$ cat src/rtl/load_store_unit.sv
// load_store_unit: data-memory load/store initiator with sign/zero extension of load data.
// Ports:
//   clk, rst                          clock, synchronous active-high reset
//   req_valid/req_ready               request handshake from execute
//   req_we/width/unsigned/addr/wdata  request fields (width 0..3 = byte/half/word/double)
//   resp_valid/resp_ready             response handshake to writeback
//   resp_rdata/resp_err               extended load data, illegal-width flag
//   mem_re/we/width/addr/wdata        data-memory controls
//   mem_rdata                         data-memory read data (zero-extended by the memory)
module load_store_unit #(
    parameter int DATA_W  = 64,
    parameter int ADDR_W  = 5,
    parameter int MEM_LAT = 0
) (
    input  logic              clk,
    input  logic              rst,
    input  logic              req_valid,
    output logic              req_ready,
    input  logic              req_we,
    input  logic [2:0]        req_width,
    input  logic              req_unsigned,
    input  logic [ADDR_W-1:0] req_addr,
    input  logic [DATA_W-1:0] req_wdata,
    output logic              resp_valid,
    input  logic              resp_ready,
    output logic [DATA_W-1:0] resp_rdata,
    output logic              resp_err,
    output logic              mem_re,
    output logic              mem_we,
    output logic [2:0]        mem_width,
    output logic [ADDR_W-1:0] mem_addr,
    output logic [DATA_W-1:0] mem_wdata,
    input  logic [DATA_W-1:0] mem_rdata
);
    typedef enum logic [1:0] {IDLE, ACCESS, WAIT, RESP} state_t;

    state_t            state_q, state_d;
    logic [2:0]        cnt_q, cnt_d;
    logic              we_q, we_d;
    logic [2:0]        width_q, width_d;
    logic              uns_q, uns_d;
    logic [ADDR_W-1:0] addr_q, addr_d;
    logic [DATA_W-1:0] wdata_q, wdata_d;
    logic [DATA_W-1:0] rdata_q, rdata_d;
    logic              err_q, err_d;
    logic              sign;
    logic [DATA_W-1:0] ext;
    logic [DATA_W-1:0] loaded;

    // Only legal widths (0..3) ever reach the extension path.
    always_comb begin
        sign = !uns_q & (width_q == 3'd0 ? mem_rdata[7] :
                         width_q == 3'd1 ? mem_rdata[15] : mem_rdata[31]);
        ext = width_q == 3'd0 ? {{(DATA_W-8){sign}},  mem_rdata[7:0]}  :
              width_q == 3'd1 ? {{(DATA_W-16){sign}}, mem_rdata[15:0]} :
              width_q == 3'd2 ? {{(DATA_W-32){sign}}, mem_rdata[31:0]} : mem_rdata;
        loaded = we_q ? '0 : ext;
    end

    always_comb begin
        state_d = state_q;
        cnt_d   = cnt_q;
        we_d    = we_q;
        width_d = width_q;
        uns_d   = uns_q;
        addr_d  = addr_q;
        wdata_d = wdata_q;
        rdata_d = rdata_q;
        err_d   = err_q;
        case (state_q)
            IDLE: begin
                if (req_valid && req_ready) begin
                    we_d    = req_we;
                    width_d = req_width;
                    uns_d   = req_unsigned;
                    addr_d  = req_addr;
                    wdata_d = req_wdata;
                    rdata_d = '0;
                    err_d   = req_width > 3'd3;
                    state_d = req_width > 3'd3 ? RESP : ACCESS;
                end
            end
            ACCESS: begin
                if (MEM_LAT == 0) begin
                    rdata_d = loaded;
                    state_d = RESP;
                end else begin
                    cnt_d   = 3'(MEM_LAT);
                    state_d = WAIT;
                end
            end
            WAIT: begin
                // Data is valid in the cycle the counter shows 1.
                if (cnt_q == 3'd1) begin
                    rdata_d = loaded;
                    state_d = RESP;
                end else begin
                    cnt_d = cnt_q - 3'd1;
                end
            end
            RESP: begin
                if (resp_ready) state_d = IDLE;
            end
            default: state_d = IDLE;
        endcase
    end

    always_ff @(posedge clk) begin
        if (rst) begin
            state_q <= IDLE;
            cnt_q   <= '0;
            we_q    <= 1'b0;
            width_q <= '0;
            uns_q   <= 1'b0;
            addr_q  <= '0;
            wdata_q <= '0;
            rdata_q <= '0;
            err_q   <= 1'b0;
        end else begin
            state_q <= state_d;
            cnt_q   <= cnt_d;
            we_q    <= we_d;
            width_q <= width_d;
            uns_q   <= uns_d;
            addr_q  <= addr_d;
            wdata_q <= wdata_d;
            rdata_q <= rdata_d;
            err_q   <= err_d;
        end
    end

    assign req_ready  = state_q == IDLE && !rst;
    assign resp_valid = state_q == RESP;
    assign resp_rdata = state_q == RESP ? rdata_q : '0;
    assign resp_err   = state_q == RESP && err_q;
    // Read enable spans ACCESS and WAIT so the address stays presented for the whole latency.
    assign mem_re     = (state_q == ACCESS || state_q == WAIT) && !we_q;
    // Gated by rst so a store caught by a reset edge never writes.
    assign mem_we     = state_q == ACCESS && we_q && !rst;
    assign mem_width  = width_q;
    assign mem_addr   = addr_q;
    assign mem_wdata  = wdata_q;
endmodule

$ cat config.mk
export PLATFORM = ihp-sg13g2
export DESIGN_NAME = load_store_unit
export DESIGN_NICKNAME = d
export VERILOG_FILES = /design/src/rtl/load_store_unit.sv
export SDC_FILE = /design/constraint.sdc
export NUM_CORES = 1
export LEC_CHECK = 0
export ABC_AREA = 1
export BUFFER_PORTS_ARGS = -buffer_cell sg13g2_buf_2
export CAP_MARGIN = 40
export CORE_MARGIN = 22
export CORE_UTILIZATION = 43
export CTS_CLUSTER_SIZE = 5
export DETAILED_ROUTE_END_ITERATION = 10
export GPL_TIMING_DRIVEN = 0
export PLACE_DENSITY = 0.7
export SYNTH_ARGS = -nofsm -noshare
export SYNTH_HDL_FRONTEND = slang
export SYNTH_SLANG_ARGS = --single-unit
export TNS_END_PERCENT = 20
$ cat constraint.sdc
create_clock -name clk -period 2.6 [get_ports clk]
set_clock_uncertainty 0.15 [all_clocks]
set_input_delay 0.13 -clock clk [delete_from_list [all_inputs] [get_ports clk]]
set_output_delay 0.13 -clock clk [all_outputs]
set_load 0.02 [all_outputs]
Yosys cells after proc, flatten, opt, wreduce, memory -nomap -nowiden
Index checks and enable logic that the tools add are counted.
{"block": "word_totals", "regBits": 144, "latchBits": 0, "ram_bits": 0, "rom_bits": 0, "memories": 0}
{"block": "classes", "addsub": 1, "mul": 0, "n_div": 0, "order_cmp": 1, "eq_ne": 9, "shifts": 0, "mux": 15, "n_bitwise": 2, "reduce_logical": 17}
{"cell": "2-to-1 mux 64 bit", "count": 7}
{"cell": "one-hot mux 64 bit (3 select lines)", "count": 1}
{"cell": "2-to-1 mux 2 bit", "count": 4}
{"cell": "one-hot mux 2 bit (4 select lines)", "count": 1}
{"cell": "equality test 3 x 1 -> 1 bit (second input constant)", "count": 2}
{"cell": "logical AND 1 bit", "count": 6}
{"cell": "AND reduction 3 bit", "count": 2}
{"cell": "equality test 2 bit (second input constant)", "count": 2}
{"cell": "inequality test 2 bit (second input constant)", "count": 2}
{"cell": "AND reduction 2 bit", "count": 2}
{"cell": "equality test 3 x 2 -> 1 bit (second input constant)", "count": 1}
{"cell": "> comparator 3 x 2 -> 1 bit (second input constant)", "count": 1}
{"cell": "logical NOT 1 bit", "count": 3}
{"cell": "logical NOT 3 bit", "count": 1}
{"cell": "nonzero test 3 bit", "count": 1}
{"cell": "subtractor 3 x 1 -> 3 bit (second input constant)", "count": 1}
{"cell": "equality test 2 x 1 -> 1 bit (second input constant)", "count": 1}
{"cell": "logical NOT 2 bit", "count": 1}
{"cell": "2-to-1 mux 1 bit", "count": 2}
{"cell": "inequality test 2 x 1 -> 1 bit (second input constant)", "count": 1}
{"cell": "AND 1 bit", "count": 1}
{"cell": "logical OR 1 bit", "count": 1}
{"cell": "NOT 1 bit", "count": 1}

Longest topological paths before layout
Gate-level depths: netlist of the first run.
{"block": "logic_depth", "word_depth": 10, "mapped_depth": 11}

Least setup slack after synthesis of the first run
No wires, ideal clock.
{"block": "synth_path", "kind": "reg2reg", "from": "register state_q[0]", "to": "register rdata_q[3]", "arrival_ps": 1135, "required_ps": 2324, "slack_ps": 1189, "path_stages_with_launch": 10, "period_less_slack_ps": 1411, "cell_sequence": "dfrbpq_1 > buf_2 > nand2_2 > inv_1 > nor3_1 > and2_1 > buf_4 > buf_2 > nand2_1 > a21oi_1"}
{"block": "synth_via", "elab_chain_cells": 5}
{"element": "from (decl)", "line": "37", "rtl": "state_t state_q, state_d;"}
{"element": "from (signal assigned)", "line": "120", "rtl": "state_q <= state_d;"}
{"element": "logical NOT 2 bit", "line": "70, 132"}
{"element": "logical AND 1 bit", "line": "132", "rtl": "assign req_ready = state_q == IDLE && !rst;"}
{"element": "logical AND 1 bit", "line": "72", "rtl": "if (req_valid && req_ready) begin"}
{"element": "inequality test 2 bit (no line)"}
{"element": "AND reduction 3 bit (no line)"}
{"element": "to (signal assigned)", "line": "127", "rtl": "rdata_q <= rdata_d;"}
{"element": "to (decl)", "line": "44", "rtl": "logic [DATA_W-1:0] rdata_q, rdata_d;"}
Parallel ways exist; a longest one is shown, timed or not.
A chain may end at the register's enable or synchronous reset.

Final worst setup path of the first run
{"block": "layout_path", "from": "register state_q[0]", "to": "register rdata_q[4]"}
The elaborated chain is that of the path after synthesis.

==> metrics.cfg, run 1 <==
[outcome]
status = finished, violations left
violations = negative hold slack, max-fanout violations

[floorplan]
core-area_sq_mm = 0.0291
core.rowCount = 45
start_util = 0.434
die_h_microns = 215
io_pins = 283
die_width_microns = 215
die-area_sq_mm = 0.0463
well_tap_count = 0

[clocking]
cts_tree = done
clock_latency_ps = 370
cts_num_sinks = 143
cts_hold_buf = 144
cts-root-buf = buf_8
clk_pin_slew_ps = 30
cts_made_buffers = 49
post_cts_resized = 0
cts_setup_buffers = 0
cts_buffer_depth = 3
cts.htree.levels = 5

[final_layout]
syn_to_final_growth_pct = 63.1
final_cell_area_sq_mm = 0.0206
antennaDiodeCount = 0
final_nets = 1669
drive_above_1_share = 0.229
fin_util = 0.707
fillers = 1339

[power_and_ir_drop]
total_power_w = 0.00892
p_per_area_mw_per_mm2 = 434
p_leak_nw = 707
internal_power_w = 0.00659
power.share.switching = 0.261
ir_worst_vdd_mv = 35.7
power.switching_w = 0.00233
p_seq_frac = 0.443
power.share.clock = 0.297
comb_power_share = 0.260

[synth]
synth_seq_cells = 143
syn_area_sq_mm = 0.0126
ys_warn_count = 1
synth-seq-area-share = 0.556
avgSynthCellArea_sq_um = 14.8
ys_types = 18
synthesis.instances = 849

[global_route]
antenna_found_initial = 0
grt_overflow_total = 0
grt_pass1_vias = 8057
grt_usage = 0.114
grt_max_degree = 17
grt_pass1_wl_microns = 58600

[sta]
slew_violations = 0
holdWs_ps = -1.38
post-route-period-util = 0.787
tightestPinTransition_ps = 267
setup_viol = 0
rsz0062_at_grt = false
fmax_mhz = 489
drv_fanout = 1
finalWorstSetupSlack_ps = 554
finalCriticalPeriod_ps = 2050
slew_headroom = 0.894
setup_tns_ps = 0
hold_viol_final = 1

[critical_path]
worstSetupPathType = flop to flop
regToRegSetupSlack_ps = 550
end_kind = flop
cp-start-kind = flop
crit_fanout = 8
r2r_cells = 12
r2r-end = rdata_q[4]$_SDFFE_PP0P_
critPathArrivalTime_ps = 2150
r2r_start = state_q[0]$_SDFFE_PP0P_
cp.required_ps = 2700

[hold_path]
hp-start = rst
worstHoldPathCells = 3
hold_end = rdata_q[3]$_SDFFE_PP0P_
hp-class = input pin to flop

[placed_design]
place_ws_ps = 707
place_area_sq_mm = 0.0166
port_buffers = 281
dp_hpwl_microns = 28200
finalWeightedCongestion = 0.622

[route]
routed-via-count = 7961
remaining_drc_errors = 0
wl_per_cell_microns = 25.9
dr.pass1.iters = 5
drtIter0Drc = 505
ant_nets = 0
viasPerCell = 5.17
finalWirelength_microns = 39800

[run]
max_cap_viol_count = 0

-- worst max-delay path by stage --
stage                     cells after the start  slack (ps)                     from                  endpoint
final                                        12         550  state_q[0]$_SDFFE_PP0P_   rdata_q[4]$_SDFFE_PP0P_
after global routing                         12         370  state_q[0]$_SDFFE_PP0P_   rdata_q[4]$_SDFFE_PP0P_
after CTS                                    12         560  state_q[0]$_SDFFE_PP0P_   rdata_q[4]$_SDFFE_PP0P_
after detailed placement                     11         710                      rst  rdata_q[46]$_SDFFE_PP0P_
after global placement                        9        1060                      rst  rdata_q[42]$_SDFFE_PP0P_
after floorplan                               9        1190  state_q[0]$_SDFFE_PP0P_   rdata_q[3]$_SDFFE_PP0P_
-- power groups by stage --
stage	clock [W]	sequential [W]	combinational, W
finish	0.00265	0.00395	0.00232
global route	0.00278	0.00399	0.00256
CTS	0.00267	0.00395	0.00229
detailed placement	0	0.00397	0.00213
global placement	0	0.00395	0.00196
floorplan	0	0.00403	0.00123
-- placed cells by master (no fill, tap or decap), drive strengths merged --
cell type,synthesis,layout
dlygate4sd3,0,144
nor2,7,7
nand2,254,254
nor3,3,3
nand3b,1,1
nand3,74,74
a22oi,1,1
inv,83,98
o21ai,75,75
tiehi,1,143
buf,67,457
a21oi,73,73
and2,1,1
nor2b,66,66
dfrbpq,143,143
-- per-layer routing --
| metal | part of all wire | global-route usage | up-vias | wire length [microns] |
|---|---|---|---|---|
| Metal1 | - | - | 4019 | - |
| Metal4 | 0.052 | 0.00839 | 4 | 2060 |
| Metal2 | 0.50 | 0.285 | 3652 | 19900 |
| Metal5 | 0.00048 | 0 | - | 19 |
| Metal3 | 0.45 | 0.178 | 286 | 17900 |
-- flip-flops by register name (all words and copies together), names as in the netlist --
signal / count
we_q: 1
mem_wdata: 64
rdata_q: 64
mem_width: 3
cnt_q: 3
mem_addr: 5
uns_q: 1
state_q: 2
-- cells by family after synthesis --
kind of cell,share of synthesized area
flops,0.556
simple gates,0.256
buf+inv,0.0798
other cells,0.000576
compound gates,0.107
-- worst max-delay path, stage by stage (launching register included) --
cell and delay, ps:
dfrbpq_1 160, buf_2 100, nand2_2 60, inv_1 50, nor3_1 110, and2_1 120
buf_4 100, buf_1 200, buf_2 140, buf_1 180, nand2_1 80, a21oi_1 90
dlygate4sd3_1 380
-- cells in the mapped netlist, drive strengths merged --
library cell | n | area, sq um
nand3b | 1 | 12.7
a22oi | 1 | 10.8
nor3 | 3 | 34.5
nor2 | 7 | 50.8
and2 | 1 | 9.07
inv | 83 | 452
dfrbpq | 143 | 7010
tiehi | 1 | 7.26
nand3 | 74 | 671
nand2 | 254 | 1850
buf | 67 | 553
nor2b | 66 | 599
o21ai | 75 | 680
a21oi | 73 | 662
-- area by class of cell --
class	instances	area, sq um	area share
flip-flops and latches	143	7010	0.341
tie cells	143	1040	0.0505
clock buffers	49	1500	0.0732
inverters	83	452	0.0220
multi-input cells	555	4580	0.223
plain buffers	67	553	0.0269
repair buffers	485	5340	0.260
clock inverters	15	81.6	0.00397
-- stage by stage --
step / hold WS (ps) / cells
floorplan: 79.4 / 991
global placement: 131 / 1272
detailed placement: 135 / 1332
CTS: 0.782 / 1540
global route: 8.89 / 1540
finish: -1.38 / 1540
(Power assumes the default switching activity.)
==> inputs of run 2 (changes only) <==
==> constraint.sdc (replaced) <==
create_clock -name clk -period 2.1 [get_ports clk]
set_clock_uncertainty 0.15 [all_clocks]
set_input_delay 0.105 -clock clk [delete_from_list [all_inputs] [get_ports clk]]
set_output_delay 0.105 -clock clk [all_outputs]
set_load 0.02 [all_outputs]
==> run 2 against run 1 <==
  * Die area stayed put
  * Via count is 0.52% higher
  * Maximum frequency is 4.5% higher
  * Total power is 24% higher
  * Worst setup slack worse by 410 ps
  * Register-to-register slack worse by 410 ps
  * Combinational power is 26% higher
  * Largest cell class unchanged
  * Non-clock buffer count is 6 higher
  * First-iteration DRC count is 0.40% lower
  * Global-route usage hardly changed
  * The flow still finishes with violations (negative hold slack, max-fanout violations)
  * Count of clock-buffer cells in the layout stayed put
  * Cell count is 0.39% higher
==> metrics.cfg, run 2 (synthesis results as in run 1) <==
[power_and_ir_drop]
p_per_area_mw_per_mm2 = 537  ; +24%
p_leak_nw = 703  ; -0.56%
internal_power_w = 0.00820  ; +24%
p_seq_frac = 0.441  ; -0.002
power.switching_w = 0.00290  ; +24%
power.share.clock = 0.296  ; about the same
ir_worst_vdd_mv = 44.2  ; +24%
power.share.switching = 0.261  ; -0.000324
total_power_w = 0.0111  ; +24%
comb_power_share = 0.264  ; +0.004

[critical_path]
slowest_stage = dlygate4sd3_1
critPathArrivalTime_ps = 2060  ; -90 ps
cp-start-kind = flop
worstSetupPathType = flop to flop
cp_cell_sequence = buf_2, nor3_2, nand2_2, a22oi_1, nand2_2, buf_4, buf_4, buf_1, nand2_1, a21oi_1, dlygate4sd3_1
regToRegSetupSlack_ps = 140  ; -410 ps
slowest_delay_ps = 390  ; about the same
r2r_cells = 11  ; -1
r2r_start = state_q[1]$_SDFFE_PP0P_
cp.required_ps = 2200  ; -500 ps
worstSetupStartpoint = state_q[1]$_SDFFE_PP0P_
r2r-end = rdata_q[4]$_SDFFE_PP0P_
crit_fanout = 8  ; unchanged
end_kind = flop

[placed_design]
dp_hpwl_microns = 28200  ; unchanged
finalWeightedCongestion = 0.622  ; unchanged
port_buffers = 281  ; unchanged
dp_cells = 1332  ; unchanged

[route]
wl_metal2_microns = 20000  ; +0.62%
wl_per_cell_microns = 25.9  ; +0.15%
ant_nets = 0  ; unchanged
remaining_drc_errors = 0  ; unchanged
wl_metal4_microns = 2150  ; +4.7%
finalWirelength_microns = 40000  ; +0.54%
routed-via-count = 8002  ; +0.52%
dr_wl_metal3_microns = 17900  ; about the same
drtIter0Drc = 503  ; -0.40%
dr.pass1.iters = 5  ; unchanged
viasPerCell = 5.18  ; +0.12%

[global_route]
antenna_found_initial = 0  ; unchanged
grt_max_degree = 17  ; unchanged
grt_usage = 0.115  ; +0.000447
grt_overflow_total = 0  ; unchanged
grt_pass1_wl_microns = 58800  ; +0.36%
grt_pass1_vias = 8085  ; +0.35%

[sta]
fmax_mhz = 511  ; +4.5%
setup_tns_ps = 0  ; unchanged
hold_viol_final = 1  ; unchanged
setup_viol = 0  ; unchanged
tightestPinTransition_ps = 260  ; -7.05 ps
post-route-period-util = 0.933  ; +0.146
slew_headroom = 0.896  ; +0.00281
holdWs_ps = -3.93  ; -2.55 ps
drv_fanout = 1  ; unchanged
finalCriticalPeriod_ps = 1960  ; -87.5 ps
slew_violations = 0  ; unchanged
rsz0062_at_grt = false

[floorplan]
well_tap_count = 0  ; unchanged
io_pins = 283  ; unchanged
start_util = 0.434  ; unchanged
core-area_sq_mm = 0.0291  ; unchanged
core.rowCount = 45  ; unchanged
die-area_sq_mm = 0.0463  ; unchanged
die_width_microns = 215  ; unchanged
die_h_microns = 215  ; unchanged

[final_layout]
final_nets = 1675  ; +0.36%
seq_area_sq_mm = 0.00701  ; unchanged
stdcell_count = 1546  ; +0.39%
layout_commonest_cell = buf_2
antennaDiodeCount = 0  ; unchanged
drive_above_1_share = 0.231  ; +0.00170
multi_input_area_sq_mm = 0.00459  ; about the same
syn_to_final_growth_pct = 64.0
fillers = 1331  ; -0.60%
layout_common_cells = 297 x buf_2, 250 x nand2_1, 150 x dlygate4sd3_1

[outcome]
violations = negative hold slack, max-fanout violations
status = finished, violations left

[clocking]
cts_made_buffers = 49  ; unchanged
cts_tree = done
cts_buffer_depth = 3  ; unchanged
clk_pin_slew_ps = 20  ; about the same
cts-root-buf = buf_8
clock_latency_ps = 370  ; about the same
cts_num_sinks = 143  ; unchanged
cts.htree.levels = 5  ; unchanged

[run]
max_cap_viol_count = 0  ; unchanged

[hold_path]
worstHoldPathCells = 3  ; unchanged
hold_end = rdata_q[25]$_SDFFE_PP0P_
hp-start = rst
hp-class = input pin to flop

==> run 2: changes by cell type in the layout (fill, tap and decap cells not counted), sizes merged <==
cell / change
dlygate4sd3: +6
==> run 2: cell type report <==
class	count	area share
Timing Repair Buffer	491	0.263
Sequential cell	143	0.339
Clock inverter	15	0.00395
Clock buffer	49	0.0728
Tie cell	143	0.0502
Multi-Input combinational cell	555	0.222
Buffer	67	0.0268
Inverter	83	0.0219
==> run 2: metal layers <==
metal   GRT usage  part of all wire
Metal2      0.285              0.50
Metal3      0.178              0.45
Metal4    0.00985             0.054
Metal5          0          0.000025
==> run 2: repair_timing <==
item                                    4_1_cts  5_1_grt
hold buffers                                150        0
gates resized for setup                       0        4
endpoints found under the setup margin        0        4
setup buffers                                 0        0
endpoints found under the hold margin       140        0
==> run 2: worst max path at each step <==
| stage | endpoint | slack [ps] |
|---|---|---|
| floorplan | rdata_q[3]$_SDFFE_PP0P_ | 690 |
| global placement | rdata_q[57]$_SDFFE_PP0P_ | 580 |
| detailed placement | rdata_q[46]$_SDFFE_PP0P_ | 230 |
| CTS | rdata_q[3]$_SDFFE_PP0P_ | 60 |
| global route | rdata_q[4]$_SDFFE_PP0P_ | 20 |
| finish | rdata_q[4]$_SDFFE_PP0P_ | 140 |
==> run 2: worst max-delay path, delay by kind of cell (launching register included) <==
| family | cells | cell delay (ps) |
|---|---|---|
| compound gates | 2 | 230 |
| buf+inv | 5 | 830 |
| flops | 1 | 160 |
| simple gates | 4 | 480 |
==> run 2: power groups by stage <==
stage               registers, W  clock network, W  logic [W]
finish                   0.00489           0.00328    0.00293
global route             0.00494           0.00344    0.00322
CTS                      0.00489           0.00331    0.00288
detailed placement       0.00491                 0    0.00263
global placement         0.00489                 0    0.00243
floorplan                0.00499                 0    0.00153
==> run 2: stage by stage <==
step / utilization / cell area [sq um] / setup slack [ps]
6_report: 0.711 / 20700 / 141
5_1_grt: 0.711 / 20700 / 20.4
4_1_cts: 0.711 / 20700 / 58.4
3_5_place_dp: 0.572 / 16600 / 232
3_3_place_gp: 0.557 / 16200 / 576
2_1_floorplan: - / 13600 / 689
==> inputs of run 3 (changes only) <==
==> constraint.sdc (replaced) <==
create_clock -name clk -period 2.2 [get_ports clk]
set_clock_uncertainty 0.15 [all_clocks]
set_input_delay 0.11 -clock clk [delete_from_list [all_inputs] [get_ports clk]]
set_output_delay 0.11 -clock clk [all_outputs]
set_load 0.02 [all_outputs]
==> run 3 against run 2 <==
  * The run still ends with negative hold slack, max-fanout violations unresolved
  * Cell count hardly changed
  * Global-route usage barely moved
  * Sequential cell count unchanged
  * Wire length barely moved
  * Design area decreased by 0.11%
  * Register-to-register slack improved by 30 ps
  * Sequential share of layout area barely moved
  * First-iteration DRC count increased by 2.0%
  * Worst setup slack improved by 26 ps
  * Critical path type unchanged
  * Largest cell class unchanged
  * Largest power group unchanged
==> metrics.cfg, run 3 (synthesis results as in run 1) <==
[clocking]
cts_made_buffers = 49  ; unchanged
clk_pin_slew_ps = 20  ; about the same
cts.htree.levels = 5  ; unchanged
cts_tree = done
cts_num_sinks = 143  ; unchanged
cts_buffer_depth = 3  ; unchanged
clock_latency_ps = 370  ; about the same
cts-root-buf = buf_8

[route]
dr.pass1.iters = 5  ; unchanged
wl_per_cell_microns = 25.9  ; about the same
ant_nets = 0  ; unchanged
viasPerCell = 5.17  ; -0.19%
finalWirelength_microns = 40000  ; about the same
drtIter0Drc = 513  ; +2.0%
remaining_drc_errors = 0  ; unchanged
routed-via-count = 7982  ; -0.25%

[final_layout]
antennaDiodeCount = 0  ; unchanged
layout_common_cells = 295 x buf_2, 251 x nand2_1, 149 x dlygate4sd3_1
final_nets = 1674  ; -0.060%
syn_to_final_growth_pct = 63.8
final_cell_area_sq_mm = 0.0206  ; -0.11%
fin_util = 0.710  ; -0.000811
drive_above_1_share = 0.229  ; -0.00179
layout_commonest_cell = buf_2

[outcome]
violations = negative hold slack, max-fanout violations
status = finished, violations left

[sta]
slew_headroom = 0.893  ; -0.00348
fmax_mhz = 492  ; -3.7%
slew_violations = 0  ; unchanged
hold_viol_final = 1  ; unchanged
holdWs_ps = -0.930  ; +3.00 ps
setup_tns_ps = 0  ; unchanged
finalCriticalPeriod_ps = 2030  ; +74.2 ps
setup_viol = 0  ; unchanged
post-route-period-util = 0.924  ; -0.00865
tightestPinTransition_ps = 268  ; +8.73 ps
rsz0062_at_grt = false
drv_fanout = 1  ; unchanged

[floorplan]
die_h_microns = 215  ; unchanged
die-area_sq_mm = 0.0463  ; unchanged
start_util = 0.434  ; unchanged
core-area_sq_mm = 0.0291  ; unchanged
core.rowCount = 45  ; unchanged
io_pins = 283  ; unchanged
die_width_microns = 215  ; unchanged
well_tap_count = 0  ; unchanged

[critical_path]
cp-start-kind = flop
r2r_cells = 11  ; unchanged
end_kind = flop
cp.required_ps = 2300  ; +100 ps
endpoint = rdata_q[4]$_SDFFE_PP0P_
crit_fanout = 8  ; unchanged
worstSetupPathType = flop to flop
r2r-end = rdata_q[4]$_SDFFE_PP0P_
regToRegSetupSlack_ps = 170  ; +30 ps
r2r_start = state_q[1]$_SDFFE_PP0P_
worstSetupStartpoint = state_q[1]$_SDFFE_PP0P_
critPathArrivalTime_ps = 2130  ; +70 ps

[power_and_ir_drop]
p_per_area_mw_per_mm2 = 512  ; -4.6%
p_leak_nw = 704  ; about the same
ir_worst_vdd_mv = 42.0  ; -4.9%

[global_route]
grt_overflow_total = 0  ; unchanged
grt_max_degree = 17  ; unchanged
antenna_found_initial = 0  ; unchanged
grt_pass1_wl_microns = 58800  ; about the same
grt_usage = 0.115  ; about the same
grt_pass1_vias = 8083  ; -0.025%

[placed_design]
finalWeightedCongestion = 0.622  ; unchanged
dp_hpwl_microns = 28200  ; unchanged
place_area_sq_mm = 0.0166  ; unchanged
port_buffers = 281  ; unchanged

[run]
max_cap_viol_count = 0  ; unchanged

[hold_path]
hp-class = input pin to flop

-- run 3: changes by cell type in the layout (fill, tap and decap cells not counted), sizes merged --
cell         before  now
dlygate4sd3     150  149
-- run 3: metal layers --
metal | wire [microns] | up-vias | GRT usage
Metal1 | - | 4030 | -
Metal2 | 19900 | 3648 | 0.285
Metal3 | 17800 | 300 | 0.178
Metal4 | 2280 | 4 | 0.00985
Metal5 | 14 | - | 0
-- run 3: timing repair --
action | 4_1_cts | 5_1_grt
resized for setup | 0 | 1
endpoints found under the setup margin | 0 | 2
hold endpoints to repair | 140 | 0
hold buffers | 149 | 0
setup buffers | 0 | 0
-- run 3: critical path, cell delays in order, from the launching register on --
cell and delay (ps):
dfrbpq_1 160, buf_2 100, nor3_2 170, nand2_2 120
a22oi_1 140, nand2_1 200, buf_4 140, buf_4 80
buf_1 150, nand2_1 60, a21oi_1 70, dlygate4sd3_1 390
-- run 3: worst min path at each step --
stage / from / end / slack, ps / cells past startpoint
2_1_floorplan: req_we / we_q$_SDFFE_PP0P_ / 60 / 2
3_3_place_gp: mem_wdata[12]$_SDFFE_PP0P_ / mem_wdata[12]$_SDFFE_PP0P_ / 130 / 2
3_5_place_dp: mem_wdata[45]$_SDFFE_PP0P_ / mem_wdata[45]$_SDFFE_PP0P_ / 130 / 2
4_1_cts: rst / rdata_q[63]$_SDFFE_PP0P_ / 0.1 / 3
5_1_grt: rst / rdata_q[25]$_SDFFE_PP0P_ / 10 / 3
6_report: rst / rdata_q[63]$_SDFFE_PP0P_ / -0.9 / 3
-- run 3: area by class of cell --
type                            count  area [sq um]
Buffer                             67           553
Timing Repair Buffer              490          5420
Multi-Input combinational cell    555          4580
Clock buffer                       49          1500
Tie cell                          143          1040
Fill cell                        1334          8430
Inverter                           83           452
Sequential cell                   143          7010
Clock inverter                     15          81.6
-- run 3: where the power goes --
group	total, W	internal (W)	switching, W
Combinational	0.00277	0.00119	0.00158
Clock	0.00313	0.00217	0.000957
Sequential	0.00467	0.00445	0.000219
Total	0.0106	0.00782	0.00276
-- run 3: through the flow --
stage / instances / power [W] / worst slack [ps]
floorplan: 991 / 0.00622 / 789
global placement: 1272 / 0.00699 / 675
detailed placement: 1332 / 0.00721 / 327
CTS: 1545 / 0.0106 / 158
global route: 1545 / 0.0111 / 53.7
finish: 1545 / 0.0106 / 167
